### config.mk
export PLATFORM = asap7
export DESIGN_NAME = boot_loader
export DESIGN_NICKNAME = d
export VERILOG_FILES = /design/src/rtl/boot_loader.sv
export SDC_FILE = /design/constraint.sdc
export NUM_CORES = 1
export LEC_CHECK = 0
export BUFFER_PORTS_ARGS = -buffer_cell BUFx2_ASAP7_75t_R
export CAP_MARGIN = 5
export CORE_AREA = 1 1 19.5 19.7
export CORNER = WC
export CTS_BUF_LIST = BUFx8_ASAP7_75t_R
export DETAILED_ROUTE_END_ITERATION = 7
export DIE_AREA = 0 0 20.5 20.7
export PLACE_DENSITY_LB_ADDON = 0.08
export SLEW_MARGIN = 20
export SYNTH_ARGS = -nofsm -noshare
export SYNTH_HDL_FRONTEND = slang
export SYNTH_SLANG_ARGS = --single-unit
### constraint.sdc
# times in ps, capacitances in fF
create_clock -name clk -period 870 [get_ports clk]
set_clock_uncertainty 10 [all_clocks]
set_input_delay 174 -clock clk [delete_from_list [all_inputs] [get_ports clk]]
set_output_delay 174 -clock clk [all_outputs]
set_load 0.5 [all_outputs]
### src/rtl/boot_loader.sv
// Byte-stream boot loader: reads a counted, checksummed image of big-endian words
// into instruction memory and keeps the core in reset until the image is verified.
module boot_loader #(
   parameter logic [31:0] BASE_ADDR = 32'h0000_0000,
   parameter int          MAX_WORDS = 1024
) (
   input  logic        clk,
   input  logic        rst_n,
   input  logic [7:0]  byte_in,
   input  logic        byte_valid,
   output logic        byte_ready,
   output logic        im_we,
   output logic [31:0] im_addr,
   output logic [31:0] im_wdata,
   output logic        cpu_rst_n,
   output logic        done,
   output logic        err
);

   typedef enum logic [2:0] {CNT_HI, CNT_LO, DATA, CHK, RUN, ERR} state_t;

   localparam logic [16:0] MAX_N = 17'(MAX_WORDS);

   state_t      state, state_nxt;
   logic [7:0]  cnt_hi;
   logic [15:0] n_words;
   logic [15:0] word_idx;
   logic [1:0]  byte_idx;
   logic [23:0] asm_reg;
   logic [7:0]  csum;
   logic        accept;
   logic        last_byte;
   logic        last_word;
   logic [16:0] n_cat;

   assign byte_ready = (state == CNT_HI) || (state == CNT_LO) || (state == DATA) || (state == CHK);
   assign accept     = byte_valid && byte_ready;
   assign last_byte  = (byte_idx == 2'd3);
   assign last_word  = ((word_idx + 16'd1) == n_words);
   // 17 bits so a count above MAX_WORDS compares correctly for any MAX_WORDS
   assign n_cat      = {1'b0, cnt_hi, byte_in};

   always_ff @(posedge clk) begin
      if (!rst_n) state <= CNT_HI;
      else        state <= state_nxt;
   end

   always_comb begin
      state_nxt = state;
      case (state)
         CNT_HI: if (accept) state_nxt = CNT_LO;
         CNT_LO: if (accept) begin
            if (n_cat > MAX_N)      state_nxt = ERR;
            else if (n_cat == 17'd0) state_nxt = CHK;
            else                    state_nxt = DATA;
         end
         DATA:   if (accept && last_byte && last_word) state_nxt = CHK;
         CHK:    if (accept) state_nxt = (byte_in == csum) ? RUN : ERR;
         default: state_nxt = state;
      endcase
   end

   always_ff @(posedge clk) begin
      if (!rst_n) begin
         cnt_hi    <= '0;
         n_words   <= '0;
         word_idx  <= '0;
         byte_idx  <= '0;
         asm_reg   <= '0;
         csum      <= '0;
         im_we     <= 1'b0;
         im_addr   <= BASE_ADDR;
         im_wdata  <= '0;
         cpu_rst_n <= 1'b0;
         done      <= 1'b0;
         err       <= 1'b0;
      end else begin
         im_we <= 1'b0;
         if (im_we) im_addr <= im_addr + 32'd4;
         // status flags follow the next state so they change exactly on entry
         cpu_rst_n <= (state_nxt == RUN);
         done      <= (state_nxt == RUN);
         err       <= (state_nxt == ERR);
         if (accept) begin
            case (state)
               CNT_HI: cnt_hi  <= byte_in;
               CNT_LO: n_words <= n_cat[15:0];
               DATA: begin
                  asm_reg  <= {asm_reg[15:0], byte_in};
                  csum     <= csum ^ byte_in;
                  byte_idx <= byte_idx + 2'd1;
                  if (last_byte) begin
                     im_wdata <= {asm_reg, byte_in};
                     im_we    <= 1'b1;
                     word_idx <= word_idx + 16'd1;
                  end
               end
               default: ;
            endcase
         end
      end
   end

endmodule

== Word-level counts from Yosys, hierarchy flattened ==
Cells that the tools add are included.

* Add/sub/neg operators: 3
* Magnitude comparators: 1
* Bitwise logic cells: 1
* Mux-type cells: 9
* Equality and inequality tests: 8
* Reductions and logical operators: 13

{| class="wikitable"
|+ Operators by type and width
! operator !! count
|-
| 32-bit by 3-bit adder with 32-bit output, second input constant || 1
|-
| 17-bit logical NOT || 1
|-
| 16-bit by 1-bit adder with 16-bit output, second input constant || 1
|-
| 16-bit == test || 1
|-
| 16-bit by 11-bit greater-than comparator with 1-bit output, second input constant || 1
|-
| 3-bit 2-to-1 mux || 5
|-
| 3-bit case mux with 4 select lines || 1
|-
| 8-bit == test || 1
|-
| 8-bit bitwise XOR || 1
|-
| 3-bit by 2-bit == test with 1-bit output, second input constant || 2
|-
| 3-bit == test, second input constant || 2
|-
| 2-bit AND reduction || 3
|-
| 3-bit AND reduction || 2
|-
| 3-bit by 1-bit == test with 1-bit output, second input constant || 1
|-
| 1-bit logical AND || 3
|-
| 3-bit logical NOT || 1
|-
| 1-bit logical OR || 3
|-
| 1-bit 2-to-1 mux || 3
|-
| 2-bit by 1-bit adder with 2-bit output, second input constant || 1
|-
| 2-bit == test, second input constant || 1
|}

* Register bits after elaboration: 144
* Word-level logic and storage cells: 47
* Output and inout bits: 69
* Input port bits: 11

== Depth between registers and ports, before layout ==
Gate-level depths: netlist of run 1.

* Depth after elaboration: 10
* Depth in mapped cells: 9
* Mapped depth without buffers: 7

== Worst setup path after synthesis of run 1 ==
No wires, ideal clock.

* Path kind: register -> register
* From: register im_addr[4]
* To: register im_addr[31]
* Stages on the path, launching flop included: 8
* Arrival: 613.0 ps
* Data required time: 830.9 ps
* Path slack: 217.9 ps
* Path buffers: 0
* Cell sequence: DFFHQNx1 > OR5x2 > OR4x2 > OR3x2 > OR5x2 > OR5x1 > OAI21x1 > AND3x2

* Word-level cells in the longest chain between the ends: 1

{| class="wikitable"
|+ Ends and longest elaborated chain
! element !! line !! RTL
|-
| from (decl) || 13 || <nowiki>output logic [31:0] im_addr,</nowiki>
|-
| from (signal assigned) || 79 || <nowiki>if (im_we) im_addr <= im_addr + 32'd4;</nowiki>
|-
| 32-bit by 3-bit adder with 32-bit output || 79 ||
|}

No other way between the ends.
A chain may end at the register's enable or synchronous reset.

== Worst setup path in the final report of run 1 ==
Same ends and word-level chain as after synthesis.

==> impl_metrics.yaml, run 1 <==
power_and_ir_drop:
  ir_worst_vdd_mv: 0.8527
  power.total_uw: 311.3
  power_density_mw_per_mm2: 2937
  leakage_uw: 1.456
sta:
  layout_min_cycle_time_ps: 672.2
  whs_ps: 89.70
  slew_violations: 0
  relSlewSlack_pct: 31.61
  fin_setup_tns_ps: 0
  rsz0062_at_grt: "no"
  fin_crit_sh_pct: 77.26
  finalHoldViolations: 0
  max_freq_ghz: 1.488
  worst_slew_pin_slew_ps: 218.8
  setup-violations-final: 0
worst_setup_path:
  criticalPathCategory: "reg -> reg"
  worstPathMaxFanout: 7
  critPathRequiredTime_ps: 930
  critPathCaptureType: "register"
  crit_path_start_kind: "register"
  cp.arrival_ps: 732
clocking:
  htree_levels: 4
  cts_tree: "done"
  cts_root_buf: "BUFx8"
  postCtsSetupRepairBufs: 0
  cts_hold_buf: 0
  clkSinkCount: 142
  cts_buffers: 17
  clkLatencyLatePin_ps: 92
  clockBufferDepth: 2
  clkTransAtPathRegs_ps: 23
  cts_resized: 0
placement:
  place_congestion: 0.5203
  dp_hpwl_mm: 1.221
  placed_cell_area_um2: 101.1
  io_buffers: 77
die:
  dieArea_um2: 424.4
  rows: 68
  fp.dieW_um: 20.50
  die_y_um: 20.70
  coreArea_um2: 339.1
  io_pins: 80
  start_util_pct: 29.69
route:
  wl_m3_um: 819
  dr_wl_m4_um: 122
  viasPerCell: 6.555
  first_pass_iters: 4
  via_count: 6070
  drc: 0
  drtIter0Drc: 163
  drt.antenna.violating_nets: 0
  m2Wirelength_um: 862
  wire_per_inst_um: 1.992
  routed_wl_mm: 1.845
layout:
  fill_cells: 1607
  drive_above_1_share_pct: 38.23
  fin_util_pct: 31.26
  design_area_um2: 106.0
  most-common-layout-cells: "142 x DFFHQNx1, 109 x INVx1, 88 x NAND2x1, 85 x OA211x2, 78 x BUFx2"
  largest_reg_flops: 32
  syn_to_final_growth_pct: 5.300
  mostFrequentLayoutCell: "DFFHQNx1"
  fin_nets: 789
  num_antenna_cells: 0
yosys:
  yosysUniqueCellTypes: 32
  syn_area_um2: 100.7
  syn_inst: 807
  syn_area_per_cell_um2: 0.1248
  synth_ff_type: "DFFHQNx1"
  async_flop_share_pct: 0
  ys_warn_count: 1
  seq_area_frac_synth_pct: 41.13
  synth_seq_cells: 142
global_routing:
  gr-usage-m2_pct: 13.42
  m4_usage_pct: 2.069
  grt_max_degree: 96
  m3_usage_pct: 9.852
  grt_pass1_vias: 5804
  top_usage_layer: "M2"
  grt_overflow_total: 0
  grt_pass1_wl_mm: 2.958
  grt_usage_pct: 5.479
status:
  outcome: "finished, final reports clean"
min_path:
  hp-class: "reg -> reg"
flow_run:
  drv_cap: 0
[final cells by class]
class / instances / area (um2) / share of cell area (%)
multi-input combinational: 422 / 44.76 / 42.22
sequential: 142 / 41.41 / 39.06
timing repair buffer: 84 / 6.721 / 6.340
inverter: 109 / 4.768 / 4.497
tap: 136 / 3.966 / 3.741
clock buffer: 20 / 3.499 / 3.301
clock inverter: 11 / 0.8019 / 0.7564
tie: 2 / 0.08748 / 0.08252
[synth_stat cells (all sizes together), types with 15 or more instances]
| cell | instances | share of area [%] |
|---|---|---|
| AND3 | 42 | 3.7 |
| BUF | 133 | 9.6 |
| DFFHQN | 142 | 41 |
| INV | 109 | 4.7 |
| NAND2 | 88 | 7.6 |
| OA211 | 85 | 9.8 |
| OAI21 | 19 | 2.2 |
| OR2 | 22 | 2.1 |
| OR3 | 31 | 2.7 |
| OR4 | 15 | 1.5 |
| XNOR2 | 33 | 5.3 |
[metrics by stage]
| stage | std cells | setup slack, ps |
|---|---|---|
| after global placement | 893 | 196.8 |
| after global routing | 926 | 181.1 |
| after CTS | 924 | 193.4 |
| after floorplan | 808 | 217.9 |
| final | 926 | 197.8 |
| after detailed placement | 893 | 192.7 |
[report_power, final]
group,internal [uW],total (uW),switching (uW)
clock,64.4,122,58.0
combinational,13.5,27.1,12.5
sequential,158,162,3.16
[worst max-delay path, cell delays in order, from the launching register on]
cell and delay, ps:
DFFHQNx1 94, OR5x2 105, OR4x2 91, OR3x2 74, OR5x2 103, OR5x1 102
OAI21x1 26, AND3x2 44
[logic make-up (layout without fill, tap and decap cells)]
logic type | after synthesis | in the layout | share of synthesized area, %
other | 1 | 2 | 0.04345
buffers and inverters | 242 | 224 | 14.37
and+or+nand+nor | 232 | 232 | 21.04
AOI/OAI and AO/OA | 147 | 147 | 16.57
xor gates and xnor gates | 43 | 43 | 6.850
DFF | 142 | 142 | 41.13
[final timing paths]
check,from,to,slack (ps),cells past startpoint
worst max-delay path,im_addr[4],im_addr[31],198,7
worst min-delay path,byte_idx[1],byte_idx[1],90,2
worst max register to register,im_addr[4],im_addr[31],198,7
worst min register to register,byte_idx[1],byte_idx[1],90,2
[per-layer routing]
metal,share of wire [%],vias to the layer above
M4,6.6,42
M3,44,214
M1,-,2507
M2,47,3305
M6,0,0
M7,0,-
M5,2.3,2
Note: power is estimated with default switching activity, not from simulation.
==> run 2: changes to the inputs <==
--- a/config.mk
+++ b/config.mk
@@ -5,6 +5,7 @@
 export SDC_FILE = /design/constraint.sdc
 export NUM_CORES = 1
 export LEC_CHECK = 0
+export ABC_AREA = 1
 export BUFFER_PORTS_ARGS = -buffer_cell BUFx2_ASAP7_75t_R
 export CAP_MARGIN = 5
 export CORE_AREA = 1 1 19.5 19.7
==> constraint.sdc (replaced) <==
# times in ps, capacitances in fF
create_clock -name clk -period 610 [get_ports clk]
set_clock_uncertainty 10 [all_clocks]
set_input_delay 122 -clock clk [delete_from_list [all_inputs] [get_ports clk]]
set_output_delay 122 -clock clk [all_outputs]
set_load 0.5 [all_outputs]
==> impl_metrics.yaml, run 2 <==
worst_setup_path:
  worstPathMaxFanout: 6
  critPathCaptureType: "register"
  setup.worst_path.end: "state[0]"
  criticalPathCategory: "reg -> reg"
  r2r_slack_ps: 83
  r2r_end: "state[0]"
  startpoint: "word_idx[1]"
  r2r.worst_path.cells: 10
  cp.arrival_ps: 596
  crit_path_start_kind: "register"
  r2r_start: "word_idx[1]"
  critPathRequiredTime_ps: 679
sta:
  layout_min_cycle_time_ps: 527.2
  max_freq_ghz: 1.897
  whs_ps: 67.46
  fin_crit_sh_pct: 86.42
  fin_setup_tns_ps: 0
  relSlewSlack_pct: 43.24
  rsz0062_at_grt: "no"
  fin_ws_ps: 82.85
  setup-violations-final: 0
  slew_violations: 0
  finalHoldViolations: 0
  worst_slew_pin_slew_ps: 181.6
power_and_ir_drop:
  power.share.clock_pct: 39.5
  combPwrFrac_pct: 10.2
  switching_share_pct: 26.79
  power_density_mw_per_mm2: 4097
  p_int_uw: 336.5
  switchingPower_uw: 123.7
  power_frac_seq_pct: 50.3
  ir_worst_vdd_mv: 1.543
  leakage_uw: 1.448
clocking:
  cts_tree: "done"
  clkLatencyLatePin_ps: 94
  cts_buffers: 17
  postCtsSetupRepairBufs: 0
  clkTransAtPathRegs_ps: 26
  clkSinkCount: 142
  cts_root_buf: "BUFx8"
  clockBufferDepth: 2
  cts_hold_buf: 0
  htree_levels: 4
  cts_resized: 0
route:
  routed_wl_mm: 2.079
  via_count: 6525
  wire_per_inst_um: 2.077
  drt.antenna.violating_nets: 0
  drc: 0
  drtIter0Drc: 93
  first_pass_iters: 4
  viasPerCell: 6.518
yosys:
  synth_ff_type: "DFFHQNx1"
  synth_area_leaders: "DFFHQNx1 41%, OA21x2 7.6%, INVx1 6.0%, AO22x1 5.3%, NOR2x1 5.0%"
  synth.most_common_cell: "DFFHQNx1"
  synth_top_area_share_pct: 40.82
  syn_area_um2: 101.4
  synth_common_cells: "142 x DFFHQNx1, 140 x INVx1, 76 x OA21x2"
  syn_inst: 797
  synth_seq_cells: 142
  async_flop_share_pct: 0
  yosysTopAreaCell: "DFFHQNx1"
  yosysUniqueCellTypes: 32
  seq_area_frac_synth_pct: 40.82
  ys_warn_count: 1
  syn_area_per_cell_um2: 0.1273
placement:
  placed_cell_area_um2: 108.0
  pre_cts_slack_ps: 89.53
  dp_hpwl_mm: 1.513
  place_congestion: 0.5495
  io_buffers: 77
status:
  outcome: "finished, final reports clean"
min_path:
  hp-class: "reg -> reg"
layout:
  fin_nets: 863
  num_antenna_cells: 0
  most-common-layout-cells: "142 x DFFHQNx1, 138 x INVx1, 85 x BUFx2, 76 x OA21x2, 58 x NOR2x1"
  fill_cells: 1650
  syn_to_final_growth_pct: 11.10
  mostFrequentLayoutCell: "DFFHQNx1"
  largest_reg_flops: 32
  fin_util_pct: 33.23
  drive_above_1_share_pct: 31.91
  design_area_um2: 112.7
flow_run:
  drv_cap: 0
die:
  io_pins: 80
  rows: 68
  fp.dieW_um: 20.50
  start_util_pct: 29.91
  dieArea_um2: 424.4
  die_y_um: 20.70
  coreArea_um2: 339.1
global_routing:
  grt_usage_pct: 6.208
  grt_overflow_total: 0
  grt_pass1_vias: 6352
  grt_pass1_wl_mm: 3.291
  grt_max_degree: 68
run 2: changes by cell type in the layout (fill, tap and decap cells not counted), sizes merged, moves of 9 or more:
cell   previous run  this run
AND3             42        19
OR4              15         6
NAND3             1        13
OR3              31         6
INV             120       161
AO22              0        41
OR2              22         0
OA21             14        76
XNOR2            33         8
NAND2            88        63
AOI21            11        36
NOR2              7        64
OA211            85        15
OAI21            19        31
run 2: final cells by class:
type	count	area (um2)	area share [%]
Tie cell	2	0.08748	0.07763
Clock inverter	14	1.575	1.397
Inverter	148	6.619	5.874
Clock buffer	18	3.149	2.795
Tap cell	136	3.966	3.519
Timing Repair Buffer	89	6.634	5.887
Sequential cell	142	41.41	36.74
Multi-Input combinational cell	452	49.25	43.71
run 2: worst min-delay path by stage:
stage / startpoint / cells past startpoint / to / slack [ps]
detailed placement: n_words[12] / 1 / n_words[12] / 68
CTS: byte_in[1] / 2 / im_wdata[1] / 68
floorplan: n_words[12] / 1 / n_words[12] / 66
global placement: n_words[12] / 1 / n_words[12] / 69
global route: byte_in[0] / 2 / im_wdata[0] / 67
finish: n_words[12] / 1 / n_words[12] / 67
run 2: power groups by stage:
stage	sequential (uW)	clock (uW)	combinational (uW)
after floorplan	239	0	42.3
after global placement	240	0	47.2
after detailed placement	240	0	47.3
after CTS	233	187	47.5
after global routing	233	195	50.0
final	232	182	47.0
run 2: worst max-delay path, stage by stage, from the launching register on:
cell	delay [ps]
DFFHQNx1	116
NOR2x2	52
NAND3x1	68
NOR2x1	65
AOI21x1	46
NOR2x2	25
NAND2x1	24
AND2x2	36
NOR2x1	19
NAND3x1	32
AOI21x1	18
run 2: cells by family (layout without fill, tap and decap cells):
family | after synthesis | in the layout | synth area share, %
DFF | 142 | 142 | 40.82
xor gates and xnor gates | 22 | 22 | 3.479
buffers and inverters | 202 | 269 | 10.58
AOI/OAI and AO/OA | 227 | 227 | 25.05
other | 1 | 2 | 0.04312
and+or+nand+nor | 203 | 203 | 20.02
run 2: layer usage:
layer / vias up / global-route usage, % / routed length, um / part of all wire (%)
M1: 2673 / - / - / -
M7: - / 0 / 0 / 0
M4: 60 / 2.041 / 103 / 5.0
M3: 188 / 12.02 / 1003 / 48
M2: 3604 / 14.30 / 916 / 44
M5: 0 / 1.999 / 56 / 2.7
M6: 0 / 0 / 0 / 0
run 2: stage by stage:
stage                     power [uW]  cells
after CTS                      466.6   1001
after floorplan                281.7    798
after global routing           477.5   1001
after global placement         287.6    969
after detailed placement       287.7    969
final                          461.7   1001
==> run 3: changes to the inputs <==
--- a/config.mk
+++ b/config.mk
@@ -5,7 +5,6 @@
 export SDC_FILE = /design/constraint.sdc
 export NUM_CORES = 1
 export LEC_CHECK = 0
-export ABC_AREA = 1
 export BUFFER_PORTS_ARGS = -buffer_cell BUFx2_ASAP7_75t_R
 export CAP_MARGIN = 5
 export CORE_AREA = 1 1 19.5 19.7
==> impl_metrics.yaml, run 3 (same netlist as run 1, synthesis figures left out) <==
status:
  outcome: "finished, final reports clean"
layout:
  fill_cells: 1604
  mostFrequentLayoutCell: "DFFHQNx1"
  syn_to_final_growth_pct: 6.995
  most-common-layout-cells: "142 x DFFHQNx1, 110 x INVx1, 103 x BUFx2, 88 x NAND2x1, 85 x OA211x2"
  largest_reg_flops: 32
  fin_cells: 955
  design_area_um2: 107.7
  fin_nets: 817
  drive_above_1_share_pct: 40.29
  num_antenna_cells: 0
  fin_util_pct: 31.77
route:
  via_count: 6309
  drtIter0Drc: 152
  dr_wl_m4_um: 117
  drt.antenna.violating_nets: 0
  viasPerCell: 6.606
  drc: 0
  m2Wirelength_um: 906
  routed_wl_mm: 1.894
  first_pass_iters: 3
  wire_per_inst_um: 1.983
  wl_m3_um: 839
die:
  coreArea_um2: 339.1
  fp.dieW_um: 20.50
  rows: 68
  dieArea_um2: 424.4
  start_util_pct: 29.69
  die_y_um: 20.70
  io_pins: 80
power_and_ir_drop:
  ir_worst_vdd_mv: 1.501
  leakage_uw: 1.490
  power_density_mw_per_mm2: 4110
  power.total_uw: 442.7
clocking:
  cts_buffers: 17
  htree_levels: 4
  clkSinkCount: 142
  clkLatencyLatePin_ps: 92
  postCtsSetupRepairBufs: 0
  cts_resized: 0
  clockBufferDepth: 2
  cts_root_buf: "BUFx8"
  cts_hold_buf: 0
  cts_tree: "done"
  clkTransAtPathRegs_ps: 25
worst_setup_path:
  slowest_stage: "OR5x2"
  cpMostUsedCell: "OR5x2"
  worstPathMaxFanout: 5
  crit_path_start_kind: "register"
  r2r_start: "im_addr[5]"
  path_cells: "OR5x2 -> OR4x2 -> OR3x2 -> OR5x2 -> OR5x1 -> BUFx2 -> OAI21x1 -> AOI21x1"
  critPathCaptureType: "register"
  startpoint: "im_addr[5]"
  criticalPathCategory: "reg -> reg"
  cpPeakStageDelay_ps: 100
  cp.arrival_ps: 661
  critPathRequiredTime_ps: 681
placement:
  dp_hpwl_mm: 1.327
  io_buffers: 77
  place_congestion: 0.5272
  placed_cell_area_um2: 103.3
  dp_cells: 922
sta:
  finalHoldViolations: 0
  fin_crit_sh_pct: 96.75
  worst_slew_pin_slew_ps: 192.1
  max_freq_ghz: 1.694
  layout_min_cycle_time_ps: 590.2
  relSlewSlack_pct: 39.98
  fin_setup_tns_ps: 0
  setup-violations-final: 0
  rsz0062_at_grt: "no"
  slew_violations: 0
global_routing:
  grt_usage_pct: 5.559
  grt_max_degree: 67
  grt_overflow_total: 0
  grt_pass1_vias: 5969
  grt_pass1_wl_mm: 3.022
flow_run:
  drv_cap: 0
min_path:
  min_from: "byte_valid"
  hp-class: "in -> reg"
-- run 3: cell type report --
class | count | area, um2 | area share [%]
Inverter | 109 | 4.768 | 4.426
Timing Repair Buffer | 112 | 8.427 | 7.824
Multi-Input combinational cell | 422 | 44.76 | 41.55
Tie cell | 2 | 0.08748 | 0.08121
Sequential cell | 142 | 41.41 | 38.44
Tap cell | 136 | 3.966 | 3.682
Clock buffer | 18 | 3.149 | 2.924
Clock inverter | 14 | 1.152 | 1.069
-- run 3: final timing paths --
check / cells past startpoint / slack, ps / endpoint
setup / recovery: 8 / 20 / im_addr[30]
hold / removal: 4 / 88 / state[1]
setup reg to reg: 8 / 20 / im_addr[30]
hold reg to reg: 2 / 89 / byte_idx[1]
-- run 3: layer usage --
metal / up-vias / global-route usage [%] / share of wire [%]
M1: 2564 / - / -
M2: 3520 / 13.81 / 48
M3: 187 / 10.08 / 44
M4: 38 / 2.227 / 6.2
M5: 0 / 1.190 / 1.6
M6: 0 / 0 / 0
M7: - / 0 / 0
-- run 3: critical path, delay by kind of cell, from the launching register on --
family | cells | cell delay (ps)
buffers and inverters | 1 | 44
flip-flops | 1 | 80
AO/OA/AOI/OAI | 2 | 40
AND/OR/NAND/NOR | 5 | 404
-- run 3: per-stage QoR --
stage	hold WS [ps]	worst slack (ps)
global placement	88.61	19.68
global route	84.96	1.677
finish	87.89	19.82
detailed placement	88.38	16.26
CTS	79.76	8.163
floorplan	84.95	-29.18
-- run 3: power breakdown --
part / internal [uW] / switching [uW] / total, uW / leakage (uW)
Clock: 86.3 / 87.7 / 174 / 0.0774
Combinational: 19.1 / 18.5 / 38.6 / 1.05
Sequential: 226 / 3.99 / 230 / 0.361
Total: 331 / 110 / 443 / 1.49
